==> src/rtl/ser_host.sv <==
// ser_host - host-side driver for the ser serial transceiver.
//
// Buffers outgoing bytes in a TX FIFO and sequences ser's start_xmt/xmt_done
// handshake one byte per frame. Bytes reported by ser on rcv_done are
// captured into an RX FIFO. Both FIFOs face the core logic as valid/ready
// streams. A watchdog aborts a frame whose xmt_done never arrives.
//
// Optional feature: define SER_HOST_STATS_EN to build the 16-bit tx_count /
// rx_count statistics counters. When it is undefined both ports read 0 and
// no counter flops exist.
//
// Ports:
//   clk, rst_n            system clock, asynchronous active-low reset
//   tx_data/valid/ready   outgoing byte stream (tx_ready = TX FIFO not full)
//   rx_data/valid/ready   received byte stream, first-word fall-through
//   start_xmt, xmt_byte   to ser: level request and the byte, held per frame
//   xmt_done              from ser: high while the current frame is complete
//   rcv_done, rcv_byte    from ser: one-clk pulse with the received byte
//   rx_overrun            sticky: a received byte was dropped on a full FIFO
//   tx_timeout            sticky: a frame was aborted by the watchdog
//   clr_err               clears both sticky flags (a same-cycle set wins)
//   tx_count, rx_count    frames completed / bytes accepted, wrapping

module ser_host #(
  parameter int TX_DEPTH   = 8,
  parameter int RX_DEPTH   = 8,
  parameter int GAP_CYCLES = 20,
  parameter int TIMEOUT    = 4096
) (
  input  logic        clk,
  input  logic        rst_n,
  input  logic [7:0]  tx_data,
  input  logic        tx_valid,
  output logic        tx_ready,
  output logic [7:0]  rx_data,
  output logic        rx_valid,
  input  logic        rx_ready,
  output logic        start_xmt,
  output logic [7:0]  xmt_byte,
  input  logic        xmt_done,
  input  logic        rcv_done,
  input  logic [7:0]  rcv_byte,
  output logic        rx_overrun,
  output logic        tx_timeout,
  input  logic        clr_err,
  output logic [15:0] tx_count,
  output logic [15:0] rx_count
);

  localparam int TX_AW = $clog2(TX_DEPTH);
  localparam int RX_AW = $clog2(RX_DEPTH);
  localparam int WD_W  = $clog2(TIMEOUT);
  localparam int GAP_W = $clog2(GAP_CYCLES);

  localparam logic [TX_AW:0]   TX_FULL  = (TX_AW + 1)'(TX_DEPTH);
  localparam logic [RX_AW:0]   RX_FULL  = (RX_AW + 1)'(RX_DEPTH);
  localparam logic [WD_W-1:0]  WD_LAST  = WD_W'(TIMEOUT - 1);
  // The RELEASE cycle is the first low cycle of the gap, so GAP itself runs
  // GAP_CYCLES-1 cycles. With IDLE and LOAD that puts the next rise exactly
  // GAP_CYCLES+2 cycles after the fall.
  localparam logic [GAP_W-1:0] GAP_LAST = GAP_W'(GAP_CYCLES - 2);

  typedef enum logic [2:0] {
    IDLE,
    LOAD,
    WAIT_DONE,
    RELEASE,
    GAP
  } state_t;

  state_t            state;
  logic [WD_W-1:0]   wd_cnt;
  logic [GAP_W-1:0]  gap_cnt;

  // ---------------------------------------------------------------------
  // TX FIFO
  // ---------------------------------------------------------------------
  logic [7:0]       tx_mem [TX_DEPTH];
  logic [TX_AW-1:0] tx_wr_ptr, tx_rd_ptr;
  logic [TX_AW:0]   tx_cnt;
  logic             tx_push, tx_pop;

  assign tx_ready = (tx_cnt != TX_FULL);
  assign tx_push  = tx_valid & tx_ready;
  assign tx_pop   = (state == IDLE) && (tx_cnt != '0);

  // NOTE: FIFO storage has no reset; the pointers and count alone define
  // which entries are valid, and leaving the array unreset keeps it in RAM.
  always_ff @(posedge clk) begin
    if (tx_push) tx_mem[tx_wr_ptr] <= tx_data;
  end

  always_ff @(posedge clk or negedge rst_n) begin
    if (!rst_n) begin
      tx_wr_ptr <= '0;
      tx_rd_ptr <= '0;
      tx_cnt    <= '0;
    end else begin
      if (tx_push) tx_wr_ptr <= tx_wr_ptr + 1'b1;
      if (tx_pop)  tx_rd_ptr <= tx_rd_ptr + 1'b1;
      if (tx_push && !tx_pop)      tx_cnt <= tx_cnt + 1'b1;
      else if (!tx_push && tx_pop) tx_cnt <= tx_cnt - 1'b1;
    end
  end

  // ---------------------------------------------------------------------
  // RX FIFO and capture path (independent of the TX FSM)
  // ---------------------------------------------------------------------
  logic [7:0]       rx_mem [RX_DEPTH];
  logic [RX_AW-1:0] rx_wr_ptr, rx_rd_ptr;
  logic [RX_AW:0]   rx_cnt;
  logic             rx_full, rx_push, rx_pop, rx_drop;

  assign rx_valid = (rx_cnt != '0);
  assign rx_full  = (rx_cnt == RX_FULL);
  assign rx_data  = rx_mem[rx_rd_ptr];
  assign rx_pop   = rx_valid & rx_ready;
  // A full FIFO still accepts a byte when the host pops in the same cycle.
  assign rx_push  = rcv_done & (~rx_full | rx_pop);
  assign rx_drop  = rcv_done & rx_full & ~rx_pop;

  always_ff @(posedge clk) begin
    if (rx_push) rx_mem[rx_wr_ptr] <= rcv_byte;
  end

  always_ff @(posedge clk or negedge rst_n) begin
    if (!rst_n) begin
      rx_wr_ptr <= '0;
      rx_rd_ptr <= '0;
      rx_cnt    <= '0;
    end else begin
      if (rx_push) rx_wr_ptr <= rx_wr_ptr + 1'b1;
      if (rx_pop)  rx_rd_ptr <= rx_rd_ptr + 1'b1;
      if (rx_push && !rx_pop)      rx_cnt <= rx_cnt + 1'b1;
      else if (!rx_push && rx_pop) rx_cnt <= rx_cnt - 1'b1;
    end
  end

  // ---------------------------------------------------------------------
  // Transmit sequencer
  // ---------------------------------------------------------------------
  logic frame_done, frame_abort;

  assign frame_done  = (state == WAIT_DONE) && xmt_done;
  assign frame_abort = (state == WAIT_DONE) && !xmt_done && (wd_cnt == WD_LAST);

  // NOTE: all state and registered outputs use non-blocking assignments so
  // every flop samples pre-edge values regardless of statement order.
  always_ff @(posedge clk or negedge rst_n) begin
    if (!rst_n) begin
      state     <= IDLE;
      start_xmt <= 1'b0;
      xmt_byte  <= '0;
      wd_cnt    <= '0;
      gap_cnt   <= '0;
    end else begin
      case (state)
        IDLE: begin
          if (tx_pop) begin
            // Byte is loaded a cycle ahead so it is stable when start rises.
            xmt_byte <= tx_mem[tx_rd_ptr];
            state    <= LOAD;
          end
        end
        LOAD: begin
          start_xmt <= 1'b1;
          wd_cnt    <= '0;
          state     <= WAIT_DONE;
        end
        WAIT_DONE: begin
          if (frame_done || frame_abort) begin
            start_xmt <= 1'b0;
            state     <= RELEASE;
          end else begin
            wd_cnt <= wd_cnt + 1'b1;
          end
        end
        RELEASE: begin
          // ser holds xmt_done until it sees start_xmt low.
          if (!xmt_done) begin
            gap_cnt <= '0;
            state   <= GAP;
          end
        end
        GAP: begin
          if (gap_cnt == GAP_LAST) state <= IDLE;
          else                     gap_cnt <= gap_cnt + 1'b1;
        end
        default: begin
          start_xmt <= 1'b0;
          state     <= IDLE;
        end
      endcase
    end
  end

  // ---------------------------------------------------------------------
  // Sticky error flags: a set event outranks clr_err in the same cycle
  // ---------------------------------------------------------------------
  always_ff @(posedge clk or negedge rst_n) begin
    if (!rst_n) begin
      rx_overrun <= 1'b0;
      tx_timeout <= 1'b0;
    end else begin
      if (rx_drop)      rx_overrun <= 1'b1;
      else if (clr_err) rx_overrun <= 1'b0;
      if (frame_abort)  tx_timeout <= 1'b1;
      else if (clr_err) tx_timeout <= 1'b0;
    end
  end

  // ---------------------------------------------------------------------
  // Statistics counters
  // ---------------------------------------------------------------------
`ifdef SER_HOST_STATS_EN
  logic [15:0] tx_count_q, rx_count_q;

  always_ff @(posedge clk or negedge rst_n) begin
    if (!rst_n) begin
      tx_count_q <= '0;
      rx_count_q <= '0;
    end else begin
      if (frame_done) tx_count_q <= tx_count_q + 1'b1;
      if (rx_push)    rx_count_q <= rx_count_q + 1'b1;
    end
  end

  assign tx_count = tx_count_q;
  assign rx_count = rx_count_q;
`else
  assign tx_count = '0;
  assign rx_count = '0;
`endif

endmodule

==> config.mk <==
export PLATFORM = asap7
export DESIGN_NAME = ser_host
export DESIGN_NICKNAME = d
export VERILOG_FILES = /design/src/rtl/ser_host.sv
export SDC_FILE = /design/constraint.sdc
export NUM_CORES = 1
export LEC_CHECK = 0
export BUFFER_PORTS_ARGS = -buffer_cell BUFx3_ASAP7_75t_R
export CORE_MARGIN = 2.5
export CORE_UTILIZATION = 55
export CORNER = BC
export CTS_CLUSTER_DIAMETER = 20
export DETAILED_ROUTE_END_ITERATION = 16
export PLACE_DENSITY = 0.79
export REMOVE_ABC_BUFFERS = 1
export SLEW_MARGIN = 20
export SYNTH_ARGS = -nofsm -noshare
export SYNTH_HDL_FRONTEND = slang
export SYNTH_SLANG_ARGS = --single-unit
export TNS_END_PERCENT = 20
==> constraint.sdc <==
# times in ps, capacitances in fF
create_clock -name clk -period 251 [get_ports clk]
set_clock_uncertainty 5 [all_clocks]
set_input_delay 25.1 -clock clk [delete_from_list [all_inputs] [get_ports clk]]
set_output_delay 25.1 -clock clk [all_outputs]
set_load 10 [all_outputs]
Word level (Yosys, flattened, before mapping)

Memories as Yosys holds them, arrays and structs flattened. A register that Yosys moved wholly into a read port is not among the register bits.
Cells that the tools add are included.

Bits in registers: 43
Bits in writable memories: 128
Input port bits: 23
Output and inout port bits: 53
Memories: 2

Memories:

| name   | depth | bits a word | rd ports | clocked after memory_dff | wr ports | line | text |
|---|---|---|---|---|---|---|---|
| rx_mem | 8     | 8           | 1        | 0                        | 1        | 109  | `logic [7:0] rx_mem [RX_DEPTH];` |
| tx_mem | 8     | 8           | 1        | 1                        | 1        | 78   | `logic [7:0] tx_mem [TX_DEPTH];` |

$add $sub $neg: 10
Equality and inequality tests: 14
Multiplexer cells: 23
Bitwise logic cells: 9
Reduce and logical (&&, ||, !) cells: 30

Operators with widths:

| cell                    | count |
|---|---|
| $pmux W12 S2            | 1 |
| $mux W4                 | 4 |
| $pmux W3 S5             | 1 |
| $add A12 B1 Y12 const B | 1 |
| $add A3 B1 Y3 const B   | 4 |
| $eq A12 B12 Y1 const B  | 1 |
| $mux W12                | 1 |
| $mux W3                 | 4 |
| $reduce_bool A2 Y1      | 6 |
| $mux W5                 | 2 |
| $ne A2 B2 Y1 const B    | 5 |
| $pmux W5 S2             | 1 |
| $add A4 B1 Y4 const B   | 2 |
| $logic_and A1 B1 Y1     | 8 |
| $mux W1                 | 8 |
| $reduce_bool A4 Y1      | 2 |
| $sub A4 B1 Y4 const B   | 2 |
| $eq A3 B2 Y1 const B    | 2 |
| $logic_not A1 Y1        | 6 |
| $reduce_and A2 Y1       | 3 |
| $add A5 B1 Y5 const B   | 1 |
| $and A1 B1 Y1           | 5 |
| $eq A5 B5 Y1 const B    | 1 |
| $eq A4 B4 Y1 const B    | 1 |
| 12 further kinds        | 14 |

Logic depth before layout (Yosys ltp)

Gate-level depths: netlist (run 1).

Depth in word-level cells: 8
Depth in mapped cells: 11

Worst setup path before layout (run 1)

OpenSTA, ideal clock, no wires.

Path type: register to register
Start point: register state[0]
End point: register tx_cnt[3]
Library setup time: 14.7 ps
Arrival time: 233.5 ps
Data required time: 231.3 ps
Setup slack: -2.2 ps
Stages on the path, launching flop included: 12
Path buffers: 1
Cell sequence: DFFASRHQNx1 BUFx3 NAND2x1 OR3x1 NAND2x1 FAx1 INVx1 FAx1 INVx1 OR3x1 OA21x2 XOR2x2

Longest elaborated chain between the ends: 5

Ends and longest elaborated chain:

| what                                                 | line | text |
|---|---|---|
| start: declaration                                   | 71   | `state_t state;` |
| start signal: assignment                             | 151  | `state <= IDLE;` |
| start signal: assignment                             | 162  | `state <= LOAD;` |
| start signal: assignment                             | 168  | `state <= WAIT_DONE;` |
| $logic_not A3 Y1 *                                   | 85   | `assign tx_pop = (state == IDLE) && (tx_cnt != '0);` |
| $logic_and A1 B1 Y1 *                                | 85   |  |
| $logic_not A1 Y1                                     | 101  | `if (tx_push && !tx_pop) tx_cnt <= tx_cnt + 1'b1;` |
| $logic_and A1 B1 Y1                                  | 101  |  |
| $mux W4 / $reduce_bool A2 Y1 (equally long branches) | --   |  |
| end signal: assignment                               | 101  |  |
| end signal: assignment                               | 102  | `else if (!tx_push && tx_pop) tx_cnt <= tx_cnt - 1'b1;` |
| end: declaration                                     | 80   | `logic [TX_AW:0] tx_cnt;` |

Every way passes the cells marked *; elsewhere a longest branch is shown, timed or not.
A chain may end at the register's enable or synchronous reset.

Final worst setup path (run 1)

Start point: register rx_rd_ptr[1]
End point: output port rx_data[5]

Longest elaborated chain between the ends: 1

Ends and longest elaborated chain:

| what                     | line | text |
|---|---|---|
| start: declaration       | 110  | `logic [RX_AW-1:0] rx_wr_ptr, rx_rd_ptr;` |
| start signal: assignment | 133  | `if (rx_pop) rx_rd_ptr <= rx_rd_ptr + 1'b1;` |
| $mem_v2 Z8 W8            | --   |  |
| end: declaration         | 35   | `output logic [7:0] rx_data,` |

Every way passes these cells.

==> flow_metrics.tcl, run 1 <==
set metrics [dict create \
    cp-end-kind "output port" \
    hold_class "input pin to register" \
    synth_common_cells "DFFHQNx1 (128), INVx1 (115), NAND2x1 (115)" \
    synth.most_common_cell "DFFHQNx1" \
    netlist_instances 998 \
    clkLatencyLatePin_ps 65 \
    ys_seq_elements 179 \
    cts-root-buf "BUFx4" \
    dpl_cell_area_um2 135 \
    routed_wirelength_mm 2.37 \
    crit_required_ps 221 \
    worstPathArrival_ps 233 \
    finalPower_mw 6.68 \
    die_area_um2 414 \
    vias 8716 \
    ir_drop_mv 23.5 \
    synth_adder_area_share 0.00473 \
    ys_async_sr_fraction 0.285 \
    netlist_area_um2 130 \
    synthSimpleGateAreaFrac 0.217 \
    relSlewSlack 0.445 \
    powerDensity_nw_per_um2 45000 \
    p_comb_frac 0.493 \
    stdcell_area_um2 149 \
    first_pass_iters 4 \
    wl_m3_mm 1.20 \
    period_share 1.05 \
    m2_length_um 882 \
    hpwl_mm 1.50 \
    numCtsBuffers 17 \
    worst_setup_path_start_kind "register" \
    core_um2 231 \
    numClockSinks 179 \
    status "complete, but fails checks" \
    crit_type "register to output port" \
    track_usage 0.0692 \
    synth_top_area_frac 0.288 \
    ant_nets 0 \
    route.detailed.vias_per_inst 6.83 \
    p_int_mw 4.14 \
    yosysWarnings 1 \
    synth_ff_type "DFFHQNx1" \
    tightest_slew_ps 178 \
    synth_compound_area_frac 0.218 \
    ys_seq_area_frac 0.437 \
    clockBufferDepth 2 \
    grt_overflow_total 0 \
    area_growth_syn_to_layout_pct 14.6 \
    num_antenna_cells 0 \
    worstPathMaxFanout 8 \
    drive_above_1_share 0.299 \
    violations "negative setup slack" \
    synth_comb_area_leader "compound AO/OA/AOI/OAI gates" \
    grt_pass1_vias 7882 \
    synth.distinct_cells 38 \
    p_seq_frac 0.356 \
    drcViolationCount 0 \
    synth_area_leaders "DFFHQNx1 (29%), DFFASRHQNx1 (15%), NAND2x1 (7.8%)" \
    portBuffers 43 \
    clockPowerShare 0.151 \
    fin_setup_tns_ps -72.2 \
    die_h_um 20.3 \
    std_cell_rows 56 \
    fin_crit_ps 263 \
    drtIter0Drc 229 \
    rsz0062_at_grt "yes" \
    m4_length_um 211 \
    die_w_um 20.3 \
    initial_utilization 0.561 \
    gp_congestion 0.536 \
    htree_levels 4 \
    cts_tree "done" \
    ios 76 \
    hold_viol_final 0 \
    path_clk_slew_ps 14 \
    fin_ws_ps -12.0 \
    synthXorXnorAreaFrac 0.0161 \
    grt_pass1_wl_mm 3.81 \
    max_cap_violations 0 \
    fmax_mhz 3800 \
    utilization 0.643 \
    yosys.area.top_type "DFFHQNx1" \
    syn_area_per_cell_um2 0.130 \
    grt_max_degree 68 \
    wl_per_cell_um 1.86 \
    netSwitchingPower_mw 2.54 \
    swShare 0.380 \
    setup_violations 8 \
    slew_violations 0 \
    nets 1177 \
    leakage_nw 84.7 \
]
worst paths after layout:
check | from | to | slack, ps | cells past startpoint
max | rx_rd_ptr[1]$_DFFE_PN0P_ | rx_data[5] | -12 | 7
min | xmt_done | wd_cnt[10]$_DFFE_PN0P_ | 2 | 5
max reg2reg | tx_cnt[1]$_DFFE_PN0P_ | tx_cnt[3]$_DFFE_PN0P_ | 3 | 10
min reg2reg | xmt_byte[7]$_DFFE_PN0P_ | xmt_byte[7]$_DFFE_PN0P_ | 35 | 1
max in group asynchronous | rst_n | rx_rd_ptr[2]$_DFFE_PN0P_ | 187 | 3
min in group asynchronous | rst_n | tx_cnt[2]$_DFFE_PN0P_ | 9 | 3
cell usage in the layout, fill, tap and decap left out, types with 16 or more instances in the layout:
master       instances
OAI21x1             17
AND3x1              18
NAND2x1            115
OA211x2             61
BUFx10              16
TIELOx1             32
OA21x2              64
DFFASRHQNx1         51
BUFx3               74
NOR2x1              88
INVx1              113
OR3x1               38
AO21x1             113
BUFx2               62
DFFHQNx1           128
AOI21x1             17
TIEHIx1             51
cell type report:
type	instances	area, µm²
Clock inverter	13	3.53
Clock buffer	19	4.24
Tie cell	83	3.63
Multi-Input combinational cell	605	59.1
Timing Repair Buffer	150	13.0
Sequential cell	179	56.7
Inverter	115	5.09
Tap cell	112	3.27
Fill cell	1153	82.5
sequential cells by signal, indices dropped and copies added (netlist names), 4 cells and up:
signal,cells
tx_cnt,4
xmt_byte,8
wd_cnt,12
tx_mem,64
gap_cnt,5
rx_cnt,4
rx_mem,64
routing by layer:
layer / vias to the layer above / global-route usage / share of wire
M1: 3473 / - / -
M2: 4756 / 0.153 / 0.37
M3: 420 / 0.144 / 0.51
M4: 65 / 0.0205 / 0.089
M5: 2 / 0.0180 / 0.032
M6: 0 / 0 / 0
M7: - / 0 / 0
metrics by stage:
step	setup WS (ps)	instances	hold WS (ps)
finish	-12.0	1276	2.11
global route	-18.8	1276	0.166
floorplan	-85.9	982	3.20
global placement	11.2	1173	27.1
CTS	-10.4	1271	0.0141
detailed placement	7.49	1173	27.6
cells by family (layout without fill, tap and decap cells):
group           after synthesis  after routing
fa+ha+maj                     3              3
buf+inv                     212            297
other cells                   2             83
compound gates              278            278
simple gates                311            311
xor+xnor                     13             13
flops                       179            179
power by group through the flow:
stage | clock, mW | sequential [mW] | combinational, mW
after floorplan | 0 | 2.53 | 2.52
after global placement | 0 | 2.41 | 3.07
after detailed placement | 0 | 2.41 | 3.09
after CTS | 1.01 | 2.38 | 3.31
after global routing | 1.05 | 2.41 | 3.43
final | 1.01 | 2.38 | 3.30
critical path: stages, from the launching register on:
cell and delay [ps]:
DFFASRHQNx1 47, BUFx3 19, BUFx6f 15, NAND2x1 7
OA211x2 25, AO21x1 16, OA21x2 18, BUFx6f 17
timing repair:
item | in CTS | in global routing
pin swaps | 1 | 2
setup buffers | 7 | 0
gates cloned | 3 | 0
resized for setup | 37 | 0
endpoints found under the hold margin | 193 | 28
setup endpoints to repair | 8 | 9
hold buffers | 56 | 6
No activity file was read; power rests on OpenSTA's default activity.
==> inputs of run 2 (changes only) <==
- CORE_UTILIZATION: 55 -> 51
- PLACE_DENSITY: 0.79 -> 0.74
==> run 2 against run 1 <==
The run still ends with negative setup slack unresolved. Setup slack gained 1.5 ps. Fmax is 0.59% higher. Clock power is 4% lower. Register-to-register slack better by 3 ps. Critical path depth unchanged. Routed wire length increased by 1.2%. Global-route usage is 0.33 points lower. Sequential cell count unchanged. Sequential share of layout area decreased by 0.071 points. Power decreased by 0.14%. Worst hold slack worse by 0.76 ps. Die area is 5.9% higher.
==> flow_metrics.tcl, run 2 (synthesis gave the netlist of run 1 again) <==
set metrics [dict create \
    m2_length_um 915 \
    portBuffers 43 \
    path_clk_slew_ps 15 \
    route.detailed.vias_per_inst 6.79 \
    hold_class "input pin to register" \
    die_area_um2 438 \
    numCtsBuffers 17 \
    crit_path_start "rx_rd_ptr[1]$_DFFE_PN0P_" \
    routed_wirelength_mm 2.40 \
    leakage_nw 85.4 \
    r2r_cells 10 \
    die_h_um 20.9 \
    ir_drop_mv 20.4 \
    num_antenna_cells 0 \
    worstPathArrival_ps 231 \
    final_common_cell "DFFHQNx1" \
    fmax_mhz 3820 \
    setup_violations 8 \
    grt_pass1_vias 7769 \
    r2r_setup_slack_ps 6 \
    reg2reg_to "tx_cnt[3]$_DFFE_PN0P_" \
    worst_setup_path_start_kind "register" \
    fin_ws_ps -10.5 \
    rsz0062_at_grt "yes" \
    worstPathMaxFanout 8 \
    fin_crit_ps 261 \
    grt_pass1_wl_mm 3.81 \
    powerDensity_nw_per_um2 44800 \
    ios 76 \
    period_share 1.04 \
    numClockSinks 179 \
    area_growth_syn_to_layout_pct 14.9 \
    wl_per_cell_um 1.87 \
    crit_type "register to output port" \
    grt_overflow_total 0 \
    track_usage 0.0659 \
    grt_max_degree 68 \
    rr_startpoint "tx_cnt[2]$_DFFE_PN0P_" \
    dp_slack_ps 10.2 \
    clkLatencyLatePin_ps 64 \
    max_cap_violations 0 \
    hpwl_mm 1.52 \
    hold_viol_final 0 \
    tightest_slew_ps 188 \
    m4_length_um 200 \
    cp-endpoint "rx_data[6]" \
    drive_above_1_share 0.301 \
    std_cell_rows 58 \
    ant_nets 0 \
    cts-root-buf "BUFx4" \
    gp_congestion 0.522 \
    fin_setup_tns_ps -71.3 \
    cts_tree "done" \
    status "complete, but fails checks" \
    nets 1180 \
    first_pass_iters 4 \
    crit_required_ps 221 \
    vias 8712 \
    core_um2 249 \
    relSlewSlack 0.412 \
    utilization 0.599 \
    cp-end-kind "output port" \
    slew_violations 0 \
    initial_utilization 0.521 \
    drcViolationCount 0 \
    htree_levels 4 \
    clockBufferDepth 2 \
    die_w_um 20.9 \
    drtIter0Drc 206 \
    violations "negative setup slack" \
    top_regs "rx_mem x64, tx_mem x64, wd_cnt x12" \
    wl_m3_mm 1.22 \
    hold_ws_ps 1.35 \
    mostFrequentLayoutCells "DFFHQNx1 (128), NAND2x1 (115), INVx1 (113), AO21x1 (113), NOR2x1 (88)" \
]
## run 2: report_power, final
part	internal (mW)	total, mW	leakage (nW)	switching (mW)
logic	1.71	3.33	55.4	1.62
clock network	0.446	0.971	5.05	0.525
registers	1.94	2.37	24.9	0.430
## run 2: worst min path at each step
stage | cells past startpoint | to | startpoint
floorplan | 0 | gap_cnt[0]$_DFFE_PN0P_ | rst_n
global placement | 2 | tx_timeout$_DFFE_PN0P_ | clr_err
detailed placement | 2 | tx_timeout$_DFFE_PN0P_ | clr_err
CTS | 4 | tx_mem[2][1]$_DFFE_PP_ | tx_data[1]
global route | 4 | rx_mem[2][5]$_DFFE_PP_ | rcv_byte[5]
finish | 4 | rx_mem[2][5]$_DFFE_PP_ | rcv_byte[5]
## run 2: critical path, stage by stage, from the launching register on
cell         delay (ps)
DFFASRHQNx1          43
BUFx6f               19
BUFx12f              16
NAND2x1               6
OA211x2              25
OR3x1                21
OA21x2               14
BUFx6f               15
## run 2: area by class of cell
class,instances,area (µm²)
Fill cell,1273,99.8
Tie cell,83,3.63
Sequential cell,179,56.7
Timing Repair Buffer,153,13.9
Tap cell,116,3.38
Clock buffer,17,3.37
Inverter,115,5.09
Multi-Input combinational cell,605,59.1
Clock inverter,15,3.66
## run 2: stage by stage
step	std cells	instance area (µm²)	power [mW]
after global placement	1177	135	5.49
after global routing	1283	149	6.88
after CTS	1278	148	6.68
after detailed placement	1177	135	5.51
final	1283	149	6.67
after floorplan	982	124	5.05
## run 2: repair_timing
action,CTS,global route
hold buffers,63,5
gates cloned,3,0
pin swaps,1,0
setup buffers,3,0
endpoints found under the hold margin,191,26
gates resized for setup,40,0
setup endpoints to repair,8,8
## run 2: metal layers
layer | vias to the layer above | global-route usage | part of all wire
M7 | - | 0 | 0
M6 | 0 | 0 | 0
M5 | 0 | 0.0144 | 0.027
M4 | 62 | 0.0180 | 0.083
M3 | 398 | 0.140 | 0.51
M2 | 4773 | 0.146 | 0.38
M1 | 3479 | - | -
==> inputs of run 3 (changes only) <==
==> constraint.sdc (replaced) <==
# times in ps, capacitances in fF
create_clock -name clk -period 251 [get_ports clk]
set_clock_uncertainty 5 [all_clocks]
set_input_delay 0 -clock clk [delete_from_list [all_inputs] [get_ports clk]]
set_output_delay 0 -clock clk [all_outputs]
set_load 10 [all_outputs]
==> run 3 against run 2 <==
The run now ends clean. Die area stayed put. Power shrank 0.59%. Sequential power about the same. Utilization up 1.0 points. First-iteration DRC count increased by 2.4%.
==> flow_metrics.tcl, run 3 (synthesis gave the netlist of run 1 again) <==
set metrics [dict create \
    r2r_setup_slack_ps 3 \
    tightest_slew_ps 181 \
    clockPowerShare 0.156 \
    portBuffers 43 \
    dpl_cell_area_um2 135 \
    drtIter0Drc 211 \
    std_cell_rows 58 \
    slew_violations 0 \
    wl_per_cell_um 1.82 \
    cts_tree "done" \
    crit_path_start "tx_cnt[2]$_DFFE_PN0P_" \
    core_um2 249 \
    clkLatencyLatePin_ps 65 \
    vias 8790 \
    nets 1228 \
    worstPathArrival_ps 292 \
    die_area_um2 438 \
    cts-root-buf "BUFx4" \
    stdcell_area_um2 151 \
    ir_drop_mv 20.2 \
    finalPower_mw 6.63 \
    routed_wirelength_mm 2.42 \
    hold_viol_final 0 \
    numCtsBuffers 17 \
    hold_ws_ps 1.57 \
    rsz0062_at_grt "yes" \
    ant_nets 0 \
    die_h_um 20.9 \
    numClockSinks 179 \
    fin_crit_ps 248 \
    cp-endpoint "tx_cnt[3]$_DFFE_PN0P_" \
    crit_required_ps 295 \
    fmax_mhz 4020 \
    route.detailed.vias_per_inst 6.60 \
    htree_levels 4 \
    powerDensity_nw_per_um2 43800 \
    p_int_mw 4.12 \
    fin_ws_ps 2.53 \
    area_growth_syn_to_layout_pct 16.9 \
    clockBufferDepth 2 \
    relSlewSlack 0.433 \
    initial_utilization 0.521 \
    reg2reg_to "tx_cnt[3]$_DFFE_PN0P_" \
    first_pass_iters 4 \
    drive_above_1_share 0.328 \
    drcViolationCount 0 \
    swShare 0.379 \
    gp_congestion 0.523 \
    setup_violations 0 \
    hold_class "input pin to register" \
    leakage_nw 86.3 \
    r2r_cells 10 \
    max_cap_violations 0 \
    ios 76 \
    dp_slack_ps 8.23 \
    period_share 0.990 \
    die_w_um 20.9 \
    path_clk_slew_ps 15 \
    grt_overflow_total 0 \
    worstPathMaxFanout 4 \
    track_usage 0.0673 \
    grt_max_degree 68 \
    mostFrequentLayoutCells "DFFHQNx1 (128), BUFx2 (122), NAND2x1 (115)" \
    hpwl_mm 1.52 \
    final_common_cell "DFFHQNx1" \
    status "complete, no violations" \
    top_regs "rx_mem x64, tx_mem x64, wd_cnt x12" \
    grt_pass1_vias 8074 \
    fin_setup_tns_ps 0 \
    grt_pass1_wl_mm 3.90 \
    num_antenna_cells 0 \
    cp-end-kind "register" \
    netSwitchingPower_mw 2.51 \
    p_comb_frac 0.486 \
    worst_setup_path_start_kind "register" \
    p_seq_frac 0.358 \
    rr_startpoint "tx_cnt[2]$_DFFE_PN0P_" \
    crit_type "register to register" \
]
[run 3: cell count changes in the layout (fill, tap and decap cells not counted), sizes merged]
cell  change
INV       -3
BUF      +51
[run 3: stage by stage]
step            util  std cells
2_1_floorplan      -        982
3_3_place_gp   0.542       1175
3_5_place_dp   0.542       1175
4_1_cts        0.608       1328
5_1_grt        0.609       1331
6_report       0.609       1331
[run 3: routing by layer]
metal  share of wire  vias to the layer above  wire length [µm]  global-route usage
M3              0.52                      352              1250               0.146
M2              0.38                     4803               915               0.144
M1                 -                     3575                 -                   -
M5             0.028                        0                69              0.0168
M4             0.077                       60               186              0.0184
M7                 0                        -                 0                   0
M6                 0                        0                 0                   0
[run 3: worst min-delay path by stage]
stage	start	end	cells after the start
after floorplan	rst_n	gap_cnt[0]$_DFFE_PN0P_	0
after global placement	clr_err	tx_timeout$_DFFE_PN0P_	2
after detailed placement	clr_err	tx_timeout$_DFFE_PN0P_	2
after CTS	rcv_byte[1]	rx_mem[0][1]$_DFFE_PP_	6
after global routing	rcv_byte[5]	rx_mem[0][5]$_DFFE_PP_	6
final	tx_data[7]	tx_mem[3][7]$_DFFE_PP_	6
[run 3: layout make-up]
type	count	area [µm²]
multi-input combinational	605	59.1
tap	116	3.38
clock inverter	12	3.09
clock buffer	20	4.48
tie	83	3.63
inverter	115	5.06
sequential	179	56.7
timing repair buffer	201	16.0
fill	1266	97.2
[run 3: critical path, stage by stage (launching register included)]
cell and delay (ps):
DFFASRHQNx1 53, AND4x1 29, OR3x1 18, NAND2x1 11
FAx1 17, INVx1 12, FAx1 20, INVx1 9
OR3x1 19, OA21x2 13, XOR2x2 23
[run 3: power by group through the flow]
stage | clock network [mW] | logic, mW | registers (mW)
after global routing | 1.08 | 3.37 | 2.40
after detailed placement | 0 | 3.10 | 2.40
after CTS | 1.05 | 3.22 | 2.37
after floorplan | 0 | 2.52 | 2.53
after global placement | 0 | 3.08 | 2.40
final | 1.04 | 3.22 | 2.37
[run 3: timing repair]
| item | 4_1_cts | 5_1_grt |
|---|---|---|
| endpoints found under the hold margin | 219 | 4 |
| setup buffers | 0 | 2 |
| pin swaps | 0 | 0 |
| hold buffers | 121 | 1 |
| resized for setup | 1 | 4 |
| setup endpoints to repair | 5 | 9 |
